### config.mk
export PLATFORM = asap7
export DESIGN_NAME = mapu_probe_tracer
export DESIGN_NICKNAME = d
export VERILOG_FILES = /design/src/rtl/mapu_probe_tracer.sv
export SDC_FILE = /design/constraint.sdc
export NUM_CORES = 1
export LEC_CHECK = 0
export ABC_AREA = 1
export BUFFER_PORTS_ARGS = -buffer_cell BUFx2_ASAP7_75t_R
export CAP_MARGIN = 20
export CORE_ASPECT_RATIO = 0.75
export CORE_MARGIN = 1
export CORE_UTILIZATION = 55
export CORNER = BC
export CTS_CLUSTER_SIZE = 25
export DETAILED_ROUTE_END_ITERATION = 7
export PLACE_DENSITY_LB_ADDON = 0.25
export SLEW_MARGIN = 20
export SYNTH_ARGS = -nofsm -noshare
export SYNTH_HDL_FRONTEND = slang
export SYNTH_SLANG_ARGS = --single-unit
### constraint.sdc
# times in ps, capacitances in fF
create_clock -name clk -period 350 [get_ports clk]
set_clock_uncertainty 5 [all_clocks]
set_input_delay 87.5 -clock clk [delete_from_list [all_inputs] [get_ports clk]]
set_output_delay 87.5 -clock clk [all_outputs]
set_load 3 [all_outputs]
### src/rtl/mapu_probe_tracer.sv
// Multi-channel probe tracer: circular capture of NUM_CH x CH_W probes with a
// mask/value trigger, PRE_TRIG pre-trigger samples and valid/ready readout.
module mapu_probe_tracer #(
  parameter int NUM_CH   = 4,
  parameter int CH_W     = 8,
  parameter int DEPTH    = 16,
  parameter int PRE_TRIG = 4
) (
  input  logic                                        clk,
  input  logic                                        reset,
  input  logic                                        arm_i,
  input  logic                                        abort_i,
  input  logic [((NUM_CH > 1) ? $clog2(NUM_CH) : 1)-1:0] trig_ch_sel_i,
  input  logic [CH_W-1:0]                             trig_mask_i,
  input  logic [CH_W-1:0]                             trig_val_i,
  input  logic [NUM_CH*CH_W-1:0]                      probe_i,
  output logic                                        rd_valid_o,
  input  logic                                        rd_ready_i,
  output logic [NUM_CH*CH_W-1:0]                      rd_data_o,
  output logic                                        rd_last_o,
  output logic [1:0]                                  state_o
);

  localparam int SW = (NUM_CH > 1) ? $clog2(NUM_CH) : 1;
  localparam int AW = $clog2(DEPTH);
  localparam int CW = $clog2(DEPTH) + 1;
  localparam logic [CW-1:0] DEPTH_C = CW'(DEPTH);
  localparam logic [CW-1:0] PRE_C   = CW'(PRE_TRIG);
  localparam logic [CW-1:0] POST_C  = CW'(DEPTH - PRE_TRIG - 1);
  localparam logic [CW-1:0] LAST_C  = CW'(DEPTH - 1);

  typedef enum logic [1:0] {
    IDLE  = 2'd0,
    ARMED = 2'd1,
    POST  = 2'd2,
    DONE  = 2'd3
  } state_e;

  state_e                  state_q;
  logic [AW-1:0]           wp_q, rp_q, wp_d;
  logic [CW-1:0]           fill_q, fill_d;
  logic [CW-1:0]           cnt_q;
  logic [NUM_CH*CH_W-1:0]  mem_q [DEPTH];
  logic                    hit;
  logic                    we;

  // Out-of-range channel selects match no channel and so never trigger.
  always_comb begin
    hit = 1'b0;
    for (int k = 0; k < NUM_CH; k++) begin
      if (trig_ch_sel_i == SW'(k) &&
          (((probe_i[k*CH_W +: CH_W] ^ trig_val_i) & trig_mask_i) == '0))
        hit = 1'b1;
    end
  end

  assign wp_d   = wp_q + AW'(1);
  assign fill_d = (fill_q == DEPTH_C) ? fill_q : fill_q + CW'(1);
  assign we     = !abort_i && ((state_q == ARMED && !arm_i) || state_q == POST);

  always_ff @(posedge clk or posedge reset) begin
    if (reset) begin
      state_q <= IDLE;
      wp_q    <= '0;
      rp_q    <= '0;
      fill_q  <= '0;
      cnt_q   <= '0;
    end else if (abort_i) begin
      state_q <= IDLE;
    end else begin
      case (state_q)
        IDLE: begin
          if (arm_i) begin
            state_q <= ARMED;
            wp_q    <= '0;
            fill_q  <= '0;
          end
        end
        ARMED: begin
          if (arm_i) begin
            wp_q   <= '0;
            fill_q <= '0;
          end else begin
            wp_q   <= wp_d;
            fill_q <= fill_d;
            if (hit && fill_q >= PRE_C) begin
              // With no post-trigger samples the readout starts right away.
              if (POST_C == '0) begin
                state_q <= DONE;
                rp_q    <= wp_d;
                cnt_q   <= '0;
              end else begin
                state_q <= POST;
                cnt_q   <= POST_C;
              end
            end
          end
        end
        POST: begin
          wp_q  <= wp_d;
          cnt_q <= cnt_q - CW'(1);
          if (cnt_q == CW'(1)) begin
            state_q <= DONE;
            rp_q    <= wp_d;
            cnt_q   <= '0;
          end
        end
        DONE: begin
          if (rd_ready_i) begin
            rp_q  <= rp_q + AW'(1);
            cnt_q <= cnt_q + CW'(1);
            if (cnt_q == LAST_C) begin
              state_q <= IDLE;
              cnt_q   <= '0;
            end
          end
        end
        default: state_q <= IDLE;
      endcase
    end
  end

  // Trace storage carries data only, so it is left out of reset.
  always_ff @(posedge clk) begin
    if (we) mem_q[wp_q] <= probe_i;
  end

  assign rd_valid_o = (state_q == DONE);
  assign rd_data_o  = rd_valid_o ? mem_q[rp_q] : '0;
  assign rd_last_o  = rd_valid_o && (cnt_q == LAST_C);
  assign state_o    = state_q;

endmodule

# [Word level (Yosys, flattened, before mapping)]
# Memory sizes are Yosys's and may differ from the RTL's.
# Index checks and enable logic that the tools add are counted.
# Widths: inputs -> output; s select.
[op_classes] addsub=5 n_lt_le_gt_ge=1 n_eq_ne=21 mux=31 bitwise_logic=9 n_reduce_logical=26
[op_table] cell="$mux 5" count=8
[op_table] cell="$and 8x8->8" count=4
[op_table] cell="$logic_not 8->1" count=4
[op_table] cell="$mux 32" count=1
[op_table] cell="$xor 8x8->8" count=4
[op_table] cell="$mux 4" count=4
[op_table] cell="$pmux 5 s3" count=1
[op_table] cell="$mux 2" count=7
[op_table] cell="$ne 3x2->1 const B" count=4
[op_table] cell="$pmux 4 s3" count=1
[op_table] cell="$add 5x1->5 const B" count=2
[op_table] cell="$pmux 5 s2" count=1
[op_table] cell="$ne 3x3->1 const B" count=3
[op_table] cell="$add 4x1->4 const B" count=2
[op_table] cell="$eq 2x2->1 const B" count=4
[op_table] cell="$logic_and 1x1->1" count=8
[op_table] cell="$pmux 2 s4" count=1
[op_table] cell="$pmux 4 s2" count=1
[op_table] cell="$reduce_and 4->1" count=2
[op_table] cell="$mux 1" count=6
[op_table] cell="$ne 2x1->1 const B" count=3
[op_table] cell="$reduce_and 6->1" count=1
[op_table] cell="$reduce_bool 3->1" count=2
[op_table] cell="$eq 5x1->1 const B" count=1
[op_table] cell="13 further kinds" count=18
[word_totals] regBits=20 mem_bits_rw=512 out_inout_bits=36 wordCells=99 n_memories=1
[memory_table] memory="mem_q" words=16 word_bits=32 read_ports=1 rd_clocked_by_memory_dff=0 write_ports=1 line_no="43" rtl="logic [NUM_CH*CH_W-1:0] mem_q [DEPTH];"

# [Logic depth before layout (Yosys ltp)]
# Gate-level depths: netlist (run 1).
[depth] depth_word=13 ltp_mapped=12

# [Least setup slack after synthesis (run 1)]
# No wires, ideal clock.
[synth_timing] path_type="reg-to-output" from="register rp_q[0]" to="output rd_data_o[25]" arrival_time_ps=196.9 required_ps=257.5 setup_slack_ps=60.6 stages_incl_launch_ff=10 path_cell_list="DFFASRHQNx1 BUFx2 INVx1 BUFx2 BUFx2 AO21x1 AO21x1 AO21x1 AO21x1 AOI21x1"
[synth_between] elab_chain_cells=2
[synth_rtl] item="from (decl)" line_no="40" rtl="logic [AW-1:0] wp_q, rp_q, wp_d;"
[synth_rtl] item="from (signal assigned)" line_no="90" rtl="rp_q <= wp_d;"
[synth_rtl] item="from (signal assigned)" line_no="104" rtl="rp_q <= wp_d;"
[synth_rtl] item="from (signal assigned)" line_no="110" rtl="rp_q <= rp_q + AW'(1);"
[synth_rtl] item="$mem_v2 16x32"
[synth_rtl] item="$mux 32" line_no="129" rtl="assign rd_data_o = rd_valid_o ? mem_q[rp_q] : '0;"
[synth_rtl] item="to (decl)" line_no="19" rtl="output logic [NUM_CH*CH_W-1:0] rd_data_o,"
# Every way passes these cells.

# [Worst setup path after layout (run 1)]
[layout_timing] from="register rp_q[0]" to="output rd_data_o[4]"
# The elaborated chain is that of the path after synthesis.

==> run summary, run 1 <==
Vias per Instance: 8.09
Die span in x: 32.6 um
M4 WL: 1.20 mm
Worst Path Required: 258 ps
Max Slew Vio Count: 0
Clk Tree Root Cell: BUFx8
Worst r2r path cells: 10
Max_slew headroom: 49.7%
Num CTS Buffers: 26
CP Capture Type: primary output
Post-route ant nets: 0
H-tree lvl count: 1
Main area contributors after synthesis: DFFHQNx1 (39%), OA21x2 (16%), AO21x1 (13%)
Vias in the first global route: 23700
DP Wirelength: 5.62 mm
P_leak: 285 nW
Sink Count: 532
Starting Density: 55.7%
Global-route wire length before repair: 13.3 mm
Vias after detailed routing: 27000
CTS tree: built
# diodes: 0
Setup crit start kind: register
Synth-to-Final Area Change: 5.98%
Sequential fraction of the synthesis area: 40.7%
Share of cells above drive strength 1: 32.3%
# IOs: 91
RePlAce Congestion: 0.569
Max Buffers Root-to-Sink: 3
M2 wire length: 3.45 mm
Peak Freq: 2350 MHz
Hold Buf Count CTS: 0
Setup-failing EPs final: 32
Setup TNS: -1547 ps
Per-cell routed wire length: 2.69 um
M3 wire length: 4.18 mm
Net count reported at finish: 3172
Post-layout min period: 425 ps
Cells after synthesis: 3109
Max Cap Viol: 0
Skew-Pair Late Insertion Delay: 75 ps
Worst-path maximum fanout: 59
Core area: 692 sq um
FF+latch count, synth: 532
First drt pass iteration count: 4
Die Y: 24.9 um
Synth warnings: 1
Yosys cell types: 34
DRC viols: 0
PD cells: 20600 nW/um^2
Congestion Overflow GR: 0
GR Util All Layers: 12.9%
Port buffer count: 90
Largest net degree at the start of global routing: 65
Status: complete, but fails checks
Hold slack: 32.0 ps
Setup WS pre-CTS: 31.5 ps
Finished Core Util: 59.0%
WP data arrival: 332 ps
Post-Syn Area per Cell: 0.124 sq um
Worst Path Class, Setup: reg -> out
Tcrit/Tclk final: 121%
Yosys top cell by area: DFFHQNx1
Worst Tran Pin Value: 161 ps
Hold Path Class: in -> reg
Fin. Hold Viols: 0
Failing checks: negative setup slack
Final worst slack: -75.0 ps
Cell Rows: 84
Final WL: 8.98 mm
Worst vdd ir: 0.00758 V
RSZ-0062 raised after global routing: true
Hold Path Stages: 4
Post-synth top area share: 38.8%
Clock-pin slew on the worst setup and hold paths: 16 ps
Mapped Area: 385 sq um
Die area: 811 sq um
Drt initial violations: 453
==> cells by family (layout without fill, tap and decap cells) <==
logic type / Yosys count / count (layout) / share of synthesized area (%)
flops: 532 / 532 / 40.7
simple gates: 691 / 691 / 16.3
other cells: 1 / 20 / 0.0114
xor+xnor: 25 / 25 / 1.04
compound gates: 1313 / 1313 / 33.0
buf+inv: 547 / 551 / 8.91
==> registers in the layout, summed over array words and instances, names as in the netlist <==
signal / flops
state_o: 2
fill_q: 5
rp_q: 4
wp_q: 4
cnt_q: 5
mem_q: 512
==> cells in the mapped netlist <==
| cell type | n |
|---|---|
| BUFx3 | 50 |
| OR3x1 | 2 |
| AND2x4 | 1 |
| DFFHQNx1 | 512 |
| XOR2x2 | 25 |
| NOR2x1 | 247 |
| NOR3x1 | 6 |
| OR4x1 | 2 |
| INVx8 | 1 |
| NOR2x2 | 1 |
| NAND2x1 | 370 |
| OAI21x1 | 31 |
| OR5x1 | 1 |
| AO21x1 | 555 |
| OA211x2 | 1 |
| NAND3x1 | 8 |
| BUFx2 | 170 |
| AND5x1 | 1 |
| AO21x2 | 74 |
| AND2x2 | 16 |
| AOI21x1 | 47 |
| AND4x1 | 3 |
| INVx1 | 280 |
| BUFx6f | 28 |
| AO32x1 | 4 |
| AO22x1 | 2 |
| INVx3 | 1 |
| DFFASRHQNx1 | 20 |
| OA21x2 | 599 |
| TIEHIx1 | 1 |
| OR2x2 | 1 |
| AND3x1 | 14 |
| INVx2 | 17 |
| NAND2x2 | 18 |
==> per-layer routing <==
metal	track usage, %	up-vias	part of all wire [%]
M7	0	-	0
M6	0	0	0.011
M5	1.33	2	1.6
M4	2.79	120	13
M3	25.6	1811	47
M2	32.8	14900	38
M1	-	10200	-
==> path summary, 6_finish.rpt <==
kind,start,endpoint,slack (ps)
min in group asynchronous,reset,rp_q[1]$_DFFE_PP0P_,36
hold reg to reg,mem_q[13][8]$_DFFE_PP_,mem_q[13][8]$_DFFE_PP_,40
setup reg to reg,state_o[0]$_DFFE_PP0P_,mem_q[2][27]$_DFFE_PP_,17
max in group asynchronous,reset,wp_q[0]$_DFFE_PP0P_,278
setup / recovery,rp_q[0]$_DFFE_PP0P_,rd_data_o[4],-75
hold / removal,abort_i,state_o[1]$_DFFE_PP0P_,32
==> per-stage QoR <==
stage | power, mW | instance area [sq um] | instances
2_1_floorplan | 6.09 | 386 | 3128
3_3_place_gp | 6.42 | 389 | 3264
3_5_place_dp | 6.45 | 389 | 3264
4_1_cts | 8.26 | 406 | 3328
5_1_grt | 8.59 | 408 | 3343
6_report | 8.39 | 408 | 3343
==> where the power goes <==
part / switching (mW) / leakage (nW) / total [mW] / internal [mW]
registers: 0.160 / 74.5 / 2.99 / 2.83
clock network: 0.804 / 10.9 / 1.68 / 0.879
logic: 1.74 / 200 / 3.72 / 1.98
==> layout by cell type, fill, tap and decap left out, types with 4 or more instances in the layout <==
| master | count |
|---|---|
| BUFx16f | 23 |
| BUFx24 | 6 |
| AO32x1 | 4 |
| NAND2x1 | 370 |
| NAND3x1 | 8 |
| AO21x1 | 553 |
| INVx2 | 20 |
| INVx3 | 4 |
| BUFx6f | 53 |
| BUFx12 | 6 |
| TIEHIx1 | 20 |
| INVx1 | 277 |
| NAND2x2 | 18 |
| AND3x1 | 14 |
| NOR3x1 | 6 |
| OAI21x1 | 31 |
| BUFx12f | 18 |
| BUFx3 | 49 |
| AND2x2 | 16 |
| DFFHQNx1 | 512 |
| OA21x2 | 599 |
| BUFx4f | 11 |
| AO21x2 | 76 |
| XOR2x2 | 25 |
| DFFASRHQNx1 | 20 |
| NOR2x1 | 247 |
| AOI21x1 | 47 |
| BUFx2 | 72 |
==> critical path, cell delays in order, from the launching register on <==
cell         delay, ps
DFFASRHQNx1         54
INVx3               17
BUFx10              25
OA21x2              38
OA21x2              14
OA21x2              16
OA21x2              17
OA21x2              17
BUFx2               17
==> area by class of cell <==
class	count	area (sq um)
Inverter	299	13.6
Tie cell	20	0.875
Clock buffer	40	10.7
Sequential cell	532	157
Clock inverter	3	0.525
Timing Repair inverter	2	0.117
Fill cell	3540	284
Tap cell	211	6.15
Timing Repair Buffer	207	25.4
Multi-Input combinational cell	2029	194
==> timing repair <==
action / in CTS / in global routing
resized for setup: 80 / 29
pin swaps: 23 / 28
endpoints found under the setup margin: 32 / 33
setup buffers: 10 / 4
gates cloned: 11 / 11
Note: power is estimated with default switching activity, not from simulation.
==> run 2: changes to the inputs <==
Settings changed: CORE_UTILIZATION 55 to 52, HOLD_SLACK_MARGIN from default to 5.0.
Clock period 350 ps to 443 ps, I/O delays scaled along.
==> run 2 against run 1 <==
Net effect: the run now ends clean; clock-buffer cell count fell by 5; non-clock buffer count decreased by 34; sequential power decreased by 21%; design area shrank 1.8%; worst setup slack better by 78 ps; flip-flop and latch count did not move; register-to-register slack better by 81 ps; critical path type unchanged; largest cell class unchanged.
==> run summary, run 2 (same netlist as run 1, synthesis figures left out) <==
Vias in the first global route: 23800
Worst Path Class, Setup: reg -> out
Hold Path Stages: 2
Hold Path Class: reg -> reg
Hold Buf Count CTS: 0
Post-route ant nets: 0
Port buffer count: 90
Final instance area: 401 sq um
Status: completed
Global-route wire length before repair: 13.4 mm
Clock-pin slew on the worst setup and hold paths: 14 ps
CP most frequent cell: AO21x1
Final worst slack: 3.52 ps
Worst r2r path cells: 10
Die Y: 25.6 um
Cell Rows: 87
Peak Freq: 2280 MHz
Final WL: 9.13 mm
Vias after detailed routing: 26900
CTS tree: built
Clk Tree Root Cell: BUFx8
Synth-to-Final Area Change: 4.08%
DP Wirelength: 5.54 mm
Max_slew headroom: 47.6%
Setup-failing EPs final: 0
Reg2reg start: state_o[1]$_DFFE_PP0P_
DRC viols: 0
Starting Density: 52.3%
Post-layout min period: 439 ps
Num CTS Buffers: 27
Fin. Hold Viols: 0
Crit path largest cell delay: 46 ps
Worst Path Required: 327 ps
Setup crit start kind: register
Core area: 737 sq um
Critical-path cell list: BUFx3 -> INVx3 -> BUFx6f -> AO21x1 -> AO21x1 -> AO21x1 -> AOI21x1 -> OA21x2 -> BUFx3
Die span in x: 33.4 um
Most frequent cells in the layout: OA21x2 (599), AO21x1 (555), DFFHQNx1 (512)
Net count reported at finish: 3138
Largest regs: mem_q x512, cnt_q x5, fill_q x5
P_leak: 275 nW
Crit path buffers/inverters: 4
GR Util All Layers: 12.4%
Worst Tran Pin Value: 168 ps
Worst reg2reg endpoint: mem_q[6][15]$_DFFE_PP_
Largest net degree at the start of global routing: 92
Die area: 855 sq um
First drt pass iteration count: 5
Skew-Pair Late Insertion Delay: 81 ps
Finished Core Util: 54.4%
RePlAce Congestion: 0.575
Share of cells above drive strength 1: 31.5%
Area post-placement: 386 sq um
Number of flip-flops in the largest register: 512
Largest Register: mem_q
CP Capture Type: primary output
Congestion Overflow GR: 0
PD cells: 16000 nW/um^2
Top delay family on crit path: compound AO/OA/AOI/OAI gates
# IOs: 91
H-tree lvl count: 1
Hold Startpoint: mem_q[12][18]$_DFFE_PP_
R2R setup slack: 98 ps
Critical path's slowest cell: DFFASRHQNx1
Max Buffers Root-to-Sink: 3
WP data arrival: 324 ps
# diodes: 0
Most common cell after layout, fill and taps aside: OA21x2
Drt initial violations: 489
Per-cell routed wire length: 2.75 um
Max Cap Viol: 0
Setup TNS: 0 ps
Worst vdd ir: 0.00530 V
Worst-path maximum fanout: 50
Sink Count: 532
Hold Path Sink: mem_q[12][18]$_DFFE_PP_
Setup WS pre-CTS: 61.2 ps
Vias per Instance: 8.12
Tcrit/Tclk final: 99.2%
Hold slack: 39.4 ps
Max Slew Vio Count: 0
==> run 2: changes by cell type in the layout (fill, tap and decap cells not counted), moves of 2 or more <==
cell     delta
BUFx4f      -7
BUFx24      -5
AO21x1      +2
BUFx16f     +6
BUFx10      -3
INVx3       +4
BUFx12f    -11
AO21x2      -2
BUFx12      -6
BUFx3      -15
BUFx2      +17
BUFx6f     -15
==> run 2: power breakdown <==
group	internal, mW	switching [mW]	total (mW)	leakage [nW]
sequential	2.23	0.128	2.36	74.5
clock	0.578	0.645	1.22	9.48
combinational	1.48	1.35	2.83	191
==> run 2: worst max path at each step <==
stage | startpoint | end | slack (ps) | cells past startpoint
2_1_floorplan | rp_q[0]$_DFFE_PP0P_ | rd_data_o[25] | 130 | 9
3_3_place_gp | rp_q[0]$_DFFE_PP0P_ | rd_data_o[19] | 60 | 8
3_5_place_dp | rp_q[0]$_DFFE_PP0P_ | rd_data_o[19] | 61 | 8
4_1_cts | rp_q[1]$_DFFE_PP0P_ | rd_data_o[8] | -0.3 | 8
5_1_grt | rp_q[1]$_DFFE_PP0P_ | rd_data_o[17] | -0.6 | 9
6_report | rp_q[0]$_DFFE_PP0P_ | rd_data_o[29] | 4 | 9
==> run 2: area by class of cell <==
class | count | area, sq um
Timing Repair inverter | 1 | 0.0583
Clock buffer | 35 | 8.94
Clock inverter | 9 | 1.28
Timing Repair Buffer | 173 | 19.0
Sequential cell | 532 | 157
Fill cell | 3774 | 336
Tap cell | 218 | 6.36
Multi-Input combinational cell | 2029 | 194
Inverter | 299 | 13.6
Tie cell | 20 | 0.875
==> run 2: worst min-delay path: cells and delay by family (launching register included) <==
kind | cells | cell delay (ps)
AO/OA/AOI/OAI | 1 | 11
flip-flops | 1 | 38
AND/OR/NAND/NOR | 1 | 7
==> run 2: metrics by stage <==
step	cells	power (mW)
3_3_place_gp	3251	5.06
2_1_floorplan	3128	4.81
3_5_place_dp	3251	5.08
4_1_cts	3305	6.31
5_1_grt	3316	6.58
6_report	3316	6.42
==> run 2: timing repair <==
action / CTS / global route
gates resized for setup: 19 / 25
setup buffers: 5 / 3
pin swaps: 0 / 8
hold endpoints to repair: 0 / 0
endpoints found under the setup margin: 28 / 21
gates cloned: 5 / 8
==> run 2: metal layers <==
metal / vias up / track usage (%) / wire length (um)
M3: 1664 / 24.9 / 4270
M1: 10100 / - / -
M6: 0 / 0 / 0
M4: 121 / 3.12 / 1110
M2: 15100 / 30.6 / 3570
M7: - / 0 / 0
M5: 0 / 1.45 / 168
==> run 3: changes to the inputs <==
--- a/config.mk
+++ b/config.mk
@@ -16,4 +16,5 @@
 export DETAILED_ROUTE_END_ITERATION = 7
 export HOLD_SLACK_MARGIN = 5.0
+export MAX_ROUTING_LAYER = M5
 export PLACE_DENSITY_LB_ADDON = 0.25
 export SLEW_MARGIN = 20
--- a/constraint.sdc
+++ b/constraint.sdc
@@ -4,3 +4,3 @@
 set_input_delay 110.75 -clock clk [delete_from_list [all_inputs] [get_ports clk]]
 set_output_delay 110.75 -clock clk [all_outputs]
-set_load 3 [all_outputs]
+set_load 2 [all_outputs]
==> run 3 against run 2 <==
Net effect: largest power group unchanged; die area unchanged; routed wire length decreased by 2.8%; critical path depth decreased by 1; worst setup slack got worse by 16 ps; first-iteration DRC count decreased by 10%; the flow now finishes with violations (negative setup slack); sequential power about the same; core utilization decreased by 0.47 points; sequential share of layout area increased by 0.34 points; total power decreased by 1.1%; largest cell class unchanged; flip-flop and latch count unchanged.
==> run summary, run 3 (same netlist as run 1, synthesis figures left out) <==
Cell Rows: 87
Tcrit/Tclk final: 103%
Port buffer count: 90
Hold Path Stages: 2
PD cells: 16000 nW/um^2
M3 wire length: 4.15 mm
Worst Path Required: 327 ps
Max_slew headroom: 46.1%
Reg2reg start: state_o[1]$_DFFE_PP0P_
Hold Path Class: reg -> reg
Setup crit start kind: register
CP endpoint: rd_data_o[15]
Largest net degree at the start of global routing: 108
Setup WS pre-CTS: 76.3 ps
Starting Density: 52.3%
Clk Tree Root Cell: BUFx8
Die area: 855 sq um
Peak Freq: 2190 MHz
Skew-Pair Late Insertion Delay: 77 ps
Final worst slack: -12.7 ps
Most common cell after layout, fill and taps aside: OA21x2
CP Capture Type: primary output
Finished Core Util: 53.9%
Drt initial violations: 440
Max Slew Vio Count: 0
P_leak: 270 nW
Final WL: 8.88 mm
Worst r2r path cells: 10
Worst Tran Pin Value: 172 ps
M2 wire length: 3.58 mm
Area post-placement: 386 sq um
Core area: 737 sq um
Vias in the first global route: 23800
Post-layout min period: 456 ps
Max Cap Viol: 0
CTS tree: built
Number of flip-flops in the largest register: 512
Die span in x: 33.4 um
DRC viols: 0
Clock-pin slew on the worst setup and hold paths: 15 ps
Share of cells above drive strength 1: 31.1%
Status: complete, but fails checks
Die Y: 25.6 um
Global-route wire length before repair: 13.3 mm
Worst reg2reg endpoint: mem_q[14][22]$_DFFE_PP_
Vias after detailed routing: 26700
R2R setup slack: 111 ps
H-tree lvl count: 1
Sink Count: 532
WP data arrival: 340 ps
Final cell count without fillers: 3299
Most frequent cells in the layout: OA21x2 (599), AO21x1 (555), DFFHQNx1 (512)
Post-route ant nets: 0
Net count reported at finish: 3118
Synth-to-Final Area Change: 3.19%
GR Util All Layers: 15.9%
Worst Path Class, Setup: reg -> out
Max Buffers Root-to-Sink: 3
Setup-failing EPs final: 25
Largest Register: mem_q
Final instance area: 397 sq um
Per-cell routed wire length: 2.69 um
Vias per Instance: 8.09
# diodes: 0
Placed cell count: 3253
DP Wirelength: 5.64 mm
Worst-path maximum fanout: 48
First drt pass iteration count: 4
M4 WL: 1.01 mm
Setup TNS: -211 ps
Worst vdd ir: 0.00693 V
Post-CTS setup buffers: 0
Worst Setup SP: rp_q[0]$_DFFE_PP0P_
# IOs: 91
Largest regs: mem_q x512, cnt_q x5, fill_q x5
Power Total: 6.35 mW
Fin. Hold Viols: 0
Hold slack: 39.5 ps
Failing checks: negative setup slack
RePlAce Congestion: 0.621
Congestion Overflow GR: 0
Num CTS Buffers: 26
## run 3: worst min-delay path by stage
| stage | start | slack, ps | endpoint |
|---|---|---|---|
| floorplan | mem_q[10][21]$_DFFE_PP_ | 38 | mem_q[10][21]$_DFFE_PP_ |
| global route | mem_q[11][12]$_DFFE_PP_ | 40 | mem_q[11][12]$_DFFE_PP_ |
| global placement | mem_q[12][13]$_DFFE_PP_ | 39 | mem_q[12][13]$_DFFE_PP_ |
| CTS | mem_q[8][23]$_DFFE_PP_ | 40 | mem_q[8][23]$_DFFE_PP_ |
| detailed placement | mem_q[13][13]$_DFFE_PP_ | 39 | mem_q[13][13]$_DFFE_PP_ |
| finish | mem_q[3][24]$_DFFE_PP_ | 39 | mem_q[3][24]$_DFFE_PP_ |
## run 3: layout make-up
| cell class | count | area [sq um] |
|---|---|---|
| fill | 3698 | 340 |
| multi-input combinational | 2029 | 194 |
| sequential | 532 | 157 |
| timing repair buffer | 155 | 15.2 |
| inverter | 299 | 13.5 |
| clock buffer | 43 | 10.5 |
| tap | 218 | 6.36 |
| tie | 20 | 0.875 |
| clock inverter | 3 | 0.233 |
## run 3: power breakdown
part           switching (mW)  leakage, nW  total (mW)  internal (mW)
combinational            1.30          185        2.70           1.40
clock                   0.632         10.3        1.29          0.656
sequential              0.129         74.5        2.36           2.23
## run 3: metal layers
layer	global-route usage, %	vias to the layer above	part of all wire (%)
M3	24.3	1609	47
M2	31.1	14900	40
M6	-	0	0
M4	2.80	113	11
M1	-	10100	-
M5	1.20	0	1.6
M7	-	-	0
## run 3: repair_timing
action	in CTS	in global routing
hold buffers	0	0
gates resized for setup	2	14
hold endpoints to repair	0	0
setup endpoints to repair	7	25
cloned	0	0
pin swaps	0	0
## run 3: worst max-delay path, cell delays in order, from the launching register on
cell and delay [ps]:
DFFASRHQNx1 51, BUFx10 27, BUFx4f 40, AO21x1 24
AO21x1 16, AO21x1 17, AOI21x1 9, OA21x2 21
BUFx2 17
